## config.mk

```make
export PLATFORM = asap7
export DESIGN_NAME = miss_line_fetch
export DESIGN_NICKNAME = d
export VERILOG_FILES = /design/src/rtl/miss_line_fetch.sv
export SDC_FILE = /design/constraint.sdc
export NUM_CORES = 1
export LEC_CHECK = 0
export BUFFER_PORTS_ARGS = -buffer_cell BUFx2_ASAP7_75t_R
export CAP_MARGIN = 5
export CORE_ASPECT_RATIO = 2
export CORE_MARGIN = 1.5
export CORE_UTILIZATION = 51
export CORNER = WC
export CTS_CLUSTER_SIZE = 40
export DETAILED_ROUTE_END_ITERATION = 16
export PLACE_DENSITY = 0.77
export SYNTH_ARGS = -nofsm -noshare
export SYNTH_HDL_FRONTEND = slang
export SYNTH_SLANG_ARGS = --single-unit
```

## constraint.sdc

```tcl
# times in ps, capacitances in fF
create_clock -name clock -period 390 [get_ports clock]
set_clock_uncertainty 20 [all_clocks]
set_input_delay 58.5 -clock clock [delete_from_list [all_inputs] [get_ports clock]]
set_output_delay 58.5 -clock clock [all_outputs]
set_load 2 [all_outputs]
```

## src/rtl/miss_line_fetch.sv

```systemverilog
// Miss handler for the direct-mapped L1: fetches the four words of a missed block
// from word-addressed memory and hands the assembled line to the cache in one update.
module miss_line_fetch #(
   parameter int ADDR_W = 15,
   parameter int WORD_W = 32,
   parameter int CNT_W  = 16
) (
   input  logic                clock,
   input  logic                reset,
   input  logic                miss,
   input  logic [ADDR_W-1:0]   missAddress,
   output logic                memRead,
   output logic [ADDR_W-1:0]   memAddress,
   input  logic                memReady,
   input  logic [WORD_W-1:0]   memData,
   output logic [4*WORD_W-1:0] lineData,
   output logic                lineValid,
   output logic                busy,
   output logic [CNT_W-1:0]    missCount
);

   typedef enum logic [1:0] {IDLE, FETCH, DONE} state_t;

   state_t              state_q, state_d;
   logic [1:0]          beat_q, beat_d;
   logic [ADDR_W-1:0]   base_q, base_d;
   logic [ADDR_W-1:0]   addr_q, addr_d;
   logic [4*WORD_W-1:0] shadow_q, shadow_d;
   logic [4*WORD_W-1:0] line_q, line_d;
   logic                rd_q, rd_d;
   logic                vld_q, vld_d;
   logic                busy_q, busy_d;
   logic [CNT_W-1:0]    cnt_q, cnt_d;

   // The word offset of the miss is irrelevant: the whole block is always fetched.
   logic [1:0] unused_addr_lsbs;
   assign unused_addr_lsbs = missAddress[1:0];

   function automatic logic [CNT_W-1:0] sat_inc(input logic [CNT_W-1:0] v);
      return (&v) ? v : v + 1'b1;
   endfunction

   always_ff @(posedge clock) begin
      if (reset) begin
         state_q  <= IDLE;
         beat_q   <= '0;
         base_q   <= '0;
         addr_q   <= '0;
         shadow_q <= '0;
         line_q   <= '0;
         rd_q     <= 1'b0;
         vld_q    <= 1'b0;
         busy_q   <= 1'b0;
         cnt_q    <= '0;
      end else begin
         state_q  <= state_d;
         beat_q   <= beat_d;
         base_q   <= base_d;
         addr_q   <= addr_d;
         shadow_q <= shadow_d;
         line_q   <= line_d;
         rd_q     <= rd_d;
         vld_q    <= vld_d;
         busy_q   <= busy_d;
         cnt_q    <= cnt_d;
      end
   end

   always_comb begin
      state_d  = state_q;
      beat_d   = beat_q;
      base_d   = base_q;
      addr_d   = addr_q;
      shadow_d = shadow_q;
      line_d   = line_q;
      rd_d     = rd_q;
      vld_d    = 1'b0;
      cnt_d    = cnt_q;

      case (state_q)
         IDLE: begin
            if (miss) begin
               base_d  = {missAddress[ADDR_W-1:2], 2'b00};
               beat_d  = 2'd0;
               addr_d  = base_d;
               rd_d    = 1'b1;
               cnt_d   = sat_inc(cnt_q);
               state_d = FETCH;
            end
         end
         FETCH: begin
            rd_d = 1'b1;
            if (memReady) begin
               shadow_d[beat_q*WORD_W +: WORD_W] = memData;
               if (beat_q == 2'd3) begin
                  // The last word goes straight into the line so the update is atomic.
                  line_d  = shadow_d;
                  vld_d   = 1'b1;
                  rd_d    = 1'b0;
                  state_d = DONE;
               end else begin
                  beat_d = beat_q + 2'd1;
                  addr_d = {base_q[ADDR_W-1:2], beat_d};
               end
            end
         end
         DONE: begin
            rd_d    = 1'b0;
            state_d = IDLE;
         end
         default: begin
            rd_d    = 1'b0;
            state_d = IDLE;
         end
      endcase

      busy_d = (state_d != IDLE);
   end

   assign memRead    = rd_q;
   assign memAddress = addr_q;
   assign lineData   = line_q;
   assign lineValid  = vld_q;
   assign busy       = busy_q;
   assign missCount  = cnt_q;

endmodule

```

**After elaboration in Yosys (flattened, before gate mapping)**

Index checks and enable logic that the tools add are counted.

- Shift-type cells: 2
- Multipliers: 0
- Reductions and logical operators: 10
- Bitwise gates (word level): 3
- Div/mod/pow operators: 0
- $lt $le $gt $ge: 0
- Eq/ne operators: 5
- Add/subtract/negate cells: 3
- Multiplexer cells: 18

Operator list:

| cell | count |
|---|---|
| $bwmux W128 | 1 |
| $shift A32 B34 Y128 const A | 1 |
| $shiftx A32 B34 Y128 | 1 |
| $mux W15 | 3 |
| $neg A7 Y34 | 1 |
| $pmux W15 S2 | 1 |
| $add A16 B1 Y16 const B | 1 |
| $reduce_and A16 Y1 | 1 |
| $mux W2 | 6 |
| $pmux W2 S2 | 2 |
| $ne A2 B2 Y1 const B | 3 |
| $reduce_and A3 Y1 | 2 |
| $mux W1 | 4 |
| $reduce_and A2 Y1 | 2 |
| $reduce_and A4 Y1 | 1 |
| $reduce_bool A2 Y1 | 2 |
| $not A1 Y1 | 3 |
| $reduce_or A3 Y1 | 1 |
| $add A2 B1 Y2 const B | 1 |
| $eq A2 B1 Y1 const B | 1 |
| $eq A2 B2 Y1 const B | 1 |
| $logic_not A2 Y1 | 1 |
| $pmux W1 S2 | 1 |

- Bits in latches: 0
- Input port bits: 51
- Memories: 0
- RAM bits: 0
- Bits in read-only memories: 0
- Bits in registers: 307
- Output and inout port bits: 162

**Depth between registers and ports, before layout**

Gate-level depths: netlist of run 1.

- Depth in word-level cells: 5
- Gate-level depth with buffers: 8
- Depth with buffers taken out: 4

**Worst setup path before layout of run 1**

OpenSTA, ideal clock, no wires.

- Path kind: register -> register
- Start point: reg cnt_q[10], in the netlist missCount[10]
- End point: reg cnt_q[4], in the netlist missCount[4]
- Data required time: 340.8 ps
- Arrival time: 390.9 ps
- Buffers on the path: 2
- Stages on the path, launching flop included: 7
- Setup slack: -50.0 ps
- Path through: DFFHQNx1 -> OR5x1 -> BUFx3 -> OR4x2 -> BUFx6f -> NAND2x1 -> AND3x2

- Word-level cells in the longest chain between the ends: 3

RTL lines:

| item | RTL line | RTL |
|---|---|---|
| start: declaration | 33 | `logic [CNT_W-1:0] cnt_q, cnt_d;` |
| start signal: assignment | 65 | `cnt_q <= cnt_d;` |
| $reduce_and A16 Y1 | 40 | `return (&v) ? v : v + 1'b1;` |
| $not A1 Y1 (no line) | - |  |
| $reduce_and A3 Y1 (no line) | - |  |

Every way passes these cells.
A chain may end at the register's enable or synchronous reset.

==> flow_summary.json, run 1 <==
{
  "critPathSlowestCell": "DFFHQNx1",
  "ys_seq_elements": 273,
  "core.rowCount": 95,
  "dp_hpwl_mm": 2.510,
  "antenna_cells": 0,
  "r2r-start": "memAddress[1]",
  "coreArea_um2": 331.0,
  "viasPerCell": 6.720,
  "synthTopCellsByArea": "DFFHQNx1, NAND2x1, AOI21x1",
  "mappedNetlistArea_um2": 171.4,
  "cts_max_path_buffers": 3,
  "ir_drop_mv": 3.135,
  "final_common_cell": "BUFx2",
  "critPathLaunchType": "flop",
  "die_w_um": 15.96,
  "min-delay-start": "memData[29]",
  "grt_pass1_wl_mm": 5.770,
  "drc": 0,
  "numCtsBuffers": 14,
  "worst_ep_arrival_time_ps": 487,
  "synth_top_area_frac": 0.4646,
  "path_clk_slew_ps": 27,
  "routed_wl_mm": 3.821,
  "ys_warn_count": 1,
  "vias": 11941,
  "min_period_over_period": 1.058,
  "synth_area_per_cell_um2": 0.1291,
  "leakage_nw": 3307,
  "worstPathRequired_ps": 464,
  "failed_checks": "negative setup slack",
  "grt_setup_unrepaired": "true",
  "drive_gt1_frac": 0.4713,
  "slew_headroom": 0.4268,
  "pin_count": 213,
  "regToRegSetupSlack_ps": -23,
  "seq_area_frac_synth": 0.4646,
  "start_util": 0.5176,
  "setup_viol": 165,
  "wl_per_cell_um": 2.150,
  "root_buffer": "BUFx8",
  "grt_max_degree": 52,
  "power_density_nw_per_um2": 5786,
  "outcome": "complete, but fails checks",
  "globalplace.congestion": 0.5657,
  "drt_first_pass_iters": 4,
  "clock-sinks": 273,
  "crit_path_end_kind": "flop",
  "gr-usage-all-layers": 0.09385,
  "setup_ws_ps": -22.64,
  "maxSlewViolCount": 0,
  "holdPathEnd": "lineData[125]",
  "syn2layout_area_growth_pct": 25.29,
  "final.min_clock_period_ps": 412.6,
  "worst-path-buf-inv": 4,
  "setup_tns_ps": -1581,
  "max_freq_mhz": 2423,
  "hp-class": "input port to flop",
  "mostFrequentLayoutCells": "BUFx2, DFFHQNx1, INVx1",
  "critPathTopFamily": "buffers and inverters",
  "post-route-util": 0.6485,
  "drt_iter0_drc": 195,
  "die_h_um": 28.92,
  "crit_type": "flop to flop",
  "port_buffers": 210,
  "r2r-end": "shadow_q[27]",
  "clk_latency_ps": 119,
  "yosysTopAreaCell": "DFFHQNx1",
  "netlist_instances": 1327,
  "htreeDepth": 1,
  "dieArea_um2": 461.6,
  "reg2reg_depth": 7,
  "cp_cell_sequence": "BUFx3, INVx2, OR5x1, BUFx6f, BUFx2, NAND2x2, OA211x2",
  "critPathMaxStageDelay_ps": 86,
  "cts_tree": "built",
  "synth.distinct_cells": 31,
  "crit_fanout": 13,
  "hold_violations": 0,
  "design_power_total_mw": 1.242,
  "first_global_vias": 11293,
  "whs_path_depth": 4,
  "tightest_slew_ps": 183.4,
  "maxCapViolations": 0,
  "ant_nets": 0,
  "syn_nets": 1378,
  "fin_nets": 1630,
  "grt_overflow": 0
}
## routing by layer
metal / global-route usage / routed length (um)
M6: 0 / 0
M4: 0.02754 / 330
M7: 0 / 0
M3: 0.2153 / 2043
M5: 0.01990 / 114
M2: 0.1890 / 1332
## stage by stage
step	hold slack [ps]	cell area, um^2	setup WS, ps	std cells
3_3_place_gp	60.53	189.6	-15.00	1604
4_1_cts	0.07458	208.5	-21.48	1746
5_1_grt	0.2045	214.7	-31.76	1777
2_1_floorplan	52.71	179.7	-49.09	1327
6_report	0.4481	214.7	-22.64	1777
3_5_place_dp	60.71	189.6	-22.11	1604
## synthesized netlist by cell type
master	n
AO21x1	94
AND3x1	20
INVx2	2
BUFx5	1
AO221x1	13
NAND3x1	1
AOI21x1	134
INVx1	178
NAND2x1	191
OAI21x1	1
NOR2x1	8
AO21x2	1
OR4x2	5
AND4x2	2
OR4x1	5
BUFx3	18
OA31x2	2
OA211x2	123
OR3x1	19
BUFx2	198
BUFx4f	2
AND4x1	5
OR5x1	5
NOR3x1	4
AO31x2	3
OR2x2	2
DFFHQNx1	273
AND3x2	5
AND2x2	3
OA21x2	6
BUFx6f	3
## worst min-delay path: stages
cell and delay [ps]:
BUFx2 23, BUFx2 37, NAND2x1 24, AOI21x1 15
## final cells by class
| type | count | area [um^2] |
|---|---|---|
| multi-input cells | 653 | 73.28 |
| repair buffers | 457 | 42.28 |
| well taps | 190 | 5.540 |
| inverters | 180 | 8.034 |
| flip-flops and latches | 273 | 79.61 |
| fillers | 1534 | 116.3 |
| clock inverters | 6 | 0.7290 |
| clock buffers | 18 | 5.220 |
## logic make-up after synthesis
family	Yosys count	share of synthesized area
buf+inv	402	0.1441
compound gates	377	0.2455
simple gates	275	0.1458
flops	273	0.4646
## where the power goes
group / internal [mW] / switching (mW)
clock network: 0.229 / 0.218
registers: 0.671 / 0.0113
logic: 0.0558 / 0.0532
## sequential cells by signal, summed over array words and instances, names as in the netlist
| register | count |
|---|---|
| base_q | 13 |
| beat_q | 1 |
| busy | 1 |
| lineData | 128 |
| lineValid | 1 |
| memAddress | 14 |
| memRead | 1 |
| missCount | 16 |
| shadow_q | 96 |
| state_q | 2 |
## repair_timing
| action | in CTS | in global routing |
|---|---|---|
| gates cloned | 13 | 8 |
| pin swaps | 17 | 16 |
| endpoints found under the hold margin | 161 | 15 |
| resized for setup | 87 | 84 |
| hold buffers | 99 | 7 |
| setup buffers | 6 | 18 |
| setup endpoints to repair | 249 | 239 |
## worst max path at each step
stage,slack [ps],end,depth (start not counted),from
finish,-23,shadow_q[27],7,memAddress[1]
global route,-32,shadow_q[14],7,memAddress[1]
detailed placement,-22,shadow_q[87],6,beat_q[0]
CTS,-21,shadow_q[3],7,memAddress[1]
floorplan,-49,missCount[4],6,missCount[10]
global placement,-15,beat_q[0],5,state_q[0]
Note: power is estimated with default switching activity, not from simulation.
==> run 2: changes to the inputs <==
==> constraint.sdc (replaced) <==
# times in ps, capacitances in fF
create_clock -name clock -period 340 [get_ports clock]
set_clock_uncertainty 20 [all_clocks]
set_input_delay 51 -clock clock [delete_from_list [all_inputs] [get_ports clock]]
set_output_delay 51 -clock clock [all_outputs]
set_load 2 [all_outputs]
==> run 2 against run 1 <==
Effect of this change: the run still ends with negative setup slack unresolved; register-to-register slack got worse by 59 ps; global-route usage increased by 0.55 points; wire length increased by 2.1%; flip-flop and latch count unchanged; non-clock buffer count increased by 4; utilization increased by 0.70 points; die area unchanged; cell count unchanged; setup slack got worse by 59 ps; final area increased by 1.1%; fmax decreased by 2.2%; critical path type unchanged; largest power group unchanged.
==> flow_summary.json, run 2 (synthesized netlist as in run 1, its figures left out) <==
{
  "tightest_slew_ps": 159.1,
  "grt_pass1_wl_mm": 6.060,
  "clk_latency_ps": 118,
  "setup_viol": 291,
  "power_density_nw_per_um2": 6447,
  "regArea_um2": 79.61,
  "ant_nets": 0,
  "post-route-util": 0.6555,
  "path_clk_slew_ps": 27,
  "largest_reg_flops": 128,
  "numCtsBuffers": 14,
  "crit_fanout": 26,
  "placed_cells": 1617,
  "crit_type": "flop to flop",
  "htreeDepth": 1,
  "routed_wl_mm": 3.900,
  "max_freq_mhz": 2371,
  "hp-class": "input port to flop",
  "root_buffer": "BUFx8",
  "vias": 12065,
  "maxCapViolations": 0,
  "leakage_nw": 3344,
  "setup_ws_ps": -81.74,
  "whs_ps": 3.972,
  "ir_drop_mv": 3.290,
  "drt_first_pass_iters": 4,
  "multiInputGateArea_um2": 75.13,
  "dp_hpwl_mm": 2.601,
  "final_common_cell": "BUFx2",
  "dieArea_um2": 461.6,
  "start_util": 0.5176,
  "crit_path_end_kind": "flop",
  "failed_checks": "negative setup slack",
  "fin_nets": 1633,
  "drc": 0,
  "die_h_um": 28.92,
  "core.rowCount": 95,
  "clock-sinks": 273,
  "cts_tree": "built",
  "cts_max_path_buffers": 3,
  "die_w_um": 15.96,
  "wl_m3_mm": 2.062,
  "first_global_vias": 11520,
  "antenna_cells": 0,
  "globalplace.congestion": 0.5539,
  "outcome": "complete, but fails checks",
  "viasPerCell": 6.790,
  "mostFrequentLayoutCells": "BUFx2, DFFHQNx1, INVx1",
  "grt_max_degree": 51,
  "worstPathRequired_ps": 413,
  "critPathLaunchType": "flop",
  "hold_violations": 0,
  "gr-usage-all-layers": 0.09931,
  "coreArea_um2": 331.0,
  "slew_headroom": 0.5029,
  "wl_per_cell_um": 2.195,
  "worst_ep_arrival_time_ps": 494,
  "pin_count": 213,
  "grt_setup_unrepaired": "true",
  "grt_overflow": 0,
  "min_period_over_period": 1.240,
  "fill_cells": 1551,
  "m4_length_um": 356,
  "drive_gt1_frac": 0.4896,
  "finalNonFillerCells": 1777,
  "port_buffers": 210,
  "final.min_clock_period_ps": 421.7,
  "drt_iter0_drc": 256,
  "drt-m2-wl_mm": 1.356,
  "syn2layout_area_growth_pct": 26.64,
  "maxSlewViolCount": 0
}
-- run 2: area by class of cell --
cell class / instances / share of cell area
clock inverter: 2 / 0.001948
clock buffer: 19 / 0.02210
timing repair buffer: 461 / 0.2003
sequential: 273 / 0.3668
multi-input combinational: 652 / 0.3462
inverter: 180 / 0.03709
tap: 190 / 0.02553
-- run 2: through the flow --
| step | setup slack, ps | instance area (um^2) | power (mW) | setup TNS, ps |
|---|---|---|---|---|
| 2_1_floorplan | -98.93 | 185.9 | 0.9017 | -13879 |
| 3_3_place_gp | -73.27 | 193.7 | 0.9164 | -14310 |
| 3_5_place_dp | -80.27 | 193.7 | 0.9178 | -15113 |
| 4_1_cts | -72.49 | 215.6 | 1.402 | -15814 |
| 5_1_grt | -89.41 | 217.0 | 1.430 | -19930 |
| 6_report | -81.74 | 217.0 | 1.399 | -17096 |
-- run 2: worst paths after layout --
check	from	endpoint	slack, ps	cells past startpoint
worst max-delay path	beat_q[0]	shadow_q[18]	-82	6
worst min-delay path	missAddress[6]	memAddress[6]	4	5
worst max register to register	beat_q[0]	shadow_q[18]	-82	6
worst min register to register	shadow_q[60]	lineData[60]	56	1
-- run 2: timing repair --
item / 4_1_cts / 5_1_grt
hold buffers: 104 / 1
endpoints found under the hold margin: 166 / 3
endpoints found under the setup margin: 304 / 351
pin swaps: 29 / 6
gates resized for setup: 134 / 23
setup buffers: 19 / 0
cloned: 13 / 2
-- run 2: power breakdown --
group	leakage, nW	internal, mW	total, mW	switching (mW)
registers	697	0.770	0.784	0.0137
clock network	105	0.232	0.476	0.243
logic	2540	0.0706	0.139	0.0656
-- run 2: critical path, stage by stage (launching register included) --
cell and delay [ps]:
DFFHQNx1 92, BUFx3 38, INVx3 13, OR5x1 88, BUFx10 58, NAND2x2 26
OA211x2 41
-- run 2: layer usage --
layer	share of wire	track usage
M7	0	0
M6	0	0
M5	0.032	0.02145
M4	0.091	0.02996
M3	0.53	0.2244
M2	0.35	0.2029
==> run 3: changes to the inputs <==
--- a/config.mk
+++ b/config.mk
@@ -14,6 +14,7 @@
 export CTS_CLUSTER_SIZE = 40
 export DETAILED_ROUTE_END_ITERATION = 16
 export PLACE_DENSITY = 0.77
+export REMOVE_ABC_BUFFERS = 1
 export SYNTH_ARGS = -nofsm -noshare
 export SYNTH_HDL_FRONTEND = slang
 export SYNTH_SLANG_ARGS = --single-unit
==> run 3 against run 2 <==
Effect of this change: the flow still finishes with violations (negative setup slack); utilization is 0.48 points lower; clock-buffer cell count up 3; critical endpoint is now shadow_q[87]; register-to-register slack gained 12 ps.
==> flow_summary.json, run 3 (synthesized netlist as in run 1, its figures left out) <==
{
  "dieArea_um2": 461.6,
  "crit_path_end_kind": "flop",
  "drt_iter0_drc": 255,
  "place_area_um2": 186.1,
  "mostFrequentLayoutCells": "BUFx2, DFFHQNx1, INVx1",
  "pin_count": 213,
  "comb_power_share": 0.091,
  "min_period_over_period": 1.206,
  "globalplace.congestion": 0.5677,
  "die_h_um": 28.92,
  "crit_fanout": 8,
  "tightest_slew_ps": 199.2,
  "setup_viol": 283,
  "gr-usage-all-layers": 0.09595,
  "crit_top_cell": "BUFx12f",
  "worst-path-buf-inv": 4,
  "final_cell_area_um2": 215.4,
  "cts_max_path_buffers": 3,
  "grt_setup_unrepaired": "true",
  "worstPathRequired_ps": 428,
  "start_util": 0.5176,
  "wl_per_cell_um": 2.266,
  "slew_headroom": 0.3775,
  "critPathLaunchType": "flop",
  "p_switching_mw": 0.3213,
  "drc": 0,
  "worst_ep_arrival_time_ps": 498,
  "fin_nets": 1645,
  "first_global_vias": 11375,
  "coreArea_um2": 331.0,
  "critPathMaxStageDelay_ps": 90,
  "setup_tns_ps": -14001,
  "hp-class": "input port to flop",
  "setup_ws_ps": -70.09,
  "vias": 12240,
  "ir_drop_mv": 3.328,
  "core.rowCount": 95,
  "final_common_cell": "BUFx2",
  "grt_pass1_wl_mm": 5.931,
  "design_power_total_mw": 1.406,
  "ant_nets": 0,
  "path_clk_slew_ps": 28,
  "drive_gt1_frac": 0.4438,
  "drt_first_pass_iters": 4,
  "final.min_clock_period_ps": 410.1,
  "cts_tree": "built",
  "port_buffers": 210,
  "die_w_um": 15.96,
  "p_int_mw": 1.081,
  "finalNonFillerCells": 1792,
  "placed_cells": 1614,
  "largest_reg_flops": 128,
  "critPathTopFamily": "buffers and inverters",
  "clk_latency_ps": 117,
  "max_freq_mhz": 2438,
  "viasPerCell": 6.830,
  "power_density_nw_per_um2": 6526,
  "outcome": "complete, but fails checks",
  "cp_cell_sequence": "BUFx3, OR5x2, BUFx12f, BUFx12f, BUFx6f, OA211x2",
  "numCtsBuffers": 14,
  "clockPowerShare": 0.352,
  "clock-sinks": 273,
  "pwr-share-seq": 0.556,
  "htreeDepth": 1,
  "leakage_nw": 3390,
  "antenna_cells": 0,
  "dp_hpwl_mm": 2.556,
  "critPathSlowestCell": "OR5x2",
  "maxCapViolations": 0,
  "maxSlewViolCount": 0,
  "failed_checks": "negative setup slack",
  "crit_type": "flop to flop",
  "routed_wl_mm": 4.060,
  "syn2layout_area_growth_pct": 25.72,
  "root_buffer": "BUFx8",
  "hold_violations": 0,
  "grt_max_degree": 49,
  "grt_overflow": 0,
  "swShare": 0.2285
}
run 3: cell count changes in the layout (fill, tap and decap cells not counted), sizes merged:
cell	change
BUF	+14
NAND2	+1
run 3: path summary, 6_finish.rpt:
check | start | endpoint | slack (ps) | depth (start not counted)
min | missAddress[3] | memAddress[3] | 5 | 5
min reg2reg | shadow_q[61] | lineData[61] | 55 | 1
max | state_q[0] | shadow_q[87] | -70 | 6
max reg2reg | state_q[0] | shadow_q[87] | -70 | 6
run 3: cell type report:
class | count | area (um^2)
flip-flops and latches | 273 | 79.61
fillers | 1522 | 115.6
inverters | 180 | 8.077
clock inverters | 2 | 0.4374
clock buffers | 22 | 5.190
repair buffers | 472 | 46.20
multi-input cells | 653 | 70.38
well taps | 190 | 5.540
run 3: power groups by stage:
stage | Combinational, mW | Clock (mW) | Sequential, mW
global placement | 0.0988 | 0 | 0.808
floorplan | 0.0596 | 0 | 0.807
detailed placement | 0.100 | 0 | 0.808
finish | 0.128 | 0.495 | 0.782
global route | 0.134 | 0.515 | 0.782
CTS | 0.117 | 0.498 | 0.782
run 3: metrics by stage:
| step | worst slack [ps] | util | hold WS [ps] |
|---|---|---|---|
| after global placement | -63.66 | 0.5621 | 57.16 |
| final | -70.09 | 0.6508 | 5.393 |
| after global routing | -75.50 | 0.6508 | 4.340 |
| after CTS | -53.05 | 0.6156 | 2.183 |
| after detailed placement | -67.02 | 0.5621 | 57.44 |
| after floorplan | -974.5 | - | 22.32 |
run 3: layer usage:
layer / routed length (um) / global-route usage
M7: 0 / 0
M6: 0 / 0
M5: 88 / 0.01826
M4: 358 / 0.02562
M3: 2204 / 0.2162
M2: 1407 / 0.2020
run 3: worst register-to-register path, stage delays in order, from the launching register on:
cell,delay (ps)
DFFHQNx1,88
BUFx3,40
OR5x2,91
BUFx12f,40
BUFx12f,40
BUFx6f,36
OA211x2,47
run 3: timing repair:
action / 4_1_cts / 5_1_grt
resized for setup: 92 / 157
endpoints found under the hold margin: 159 / 0
hold buffers: 95 / 0
pin swaps: 17 / 42
setup endpoints to repair: 290 / 318
setup buffers: 14 / 20
gates cloned: 7 / 20
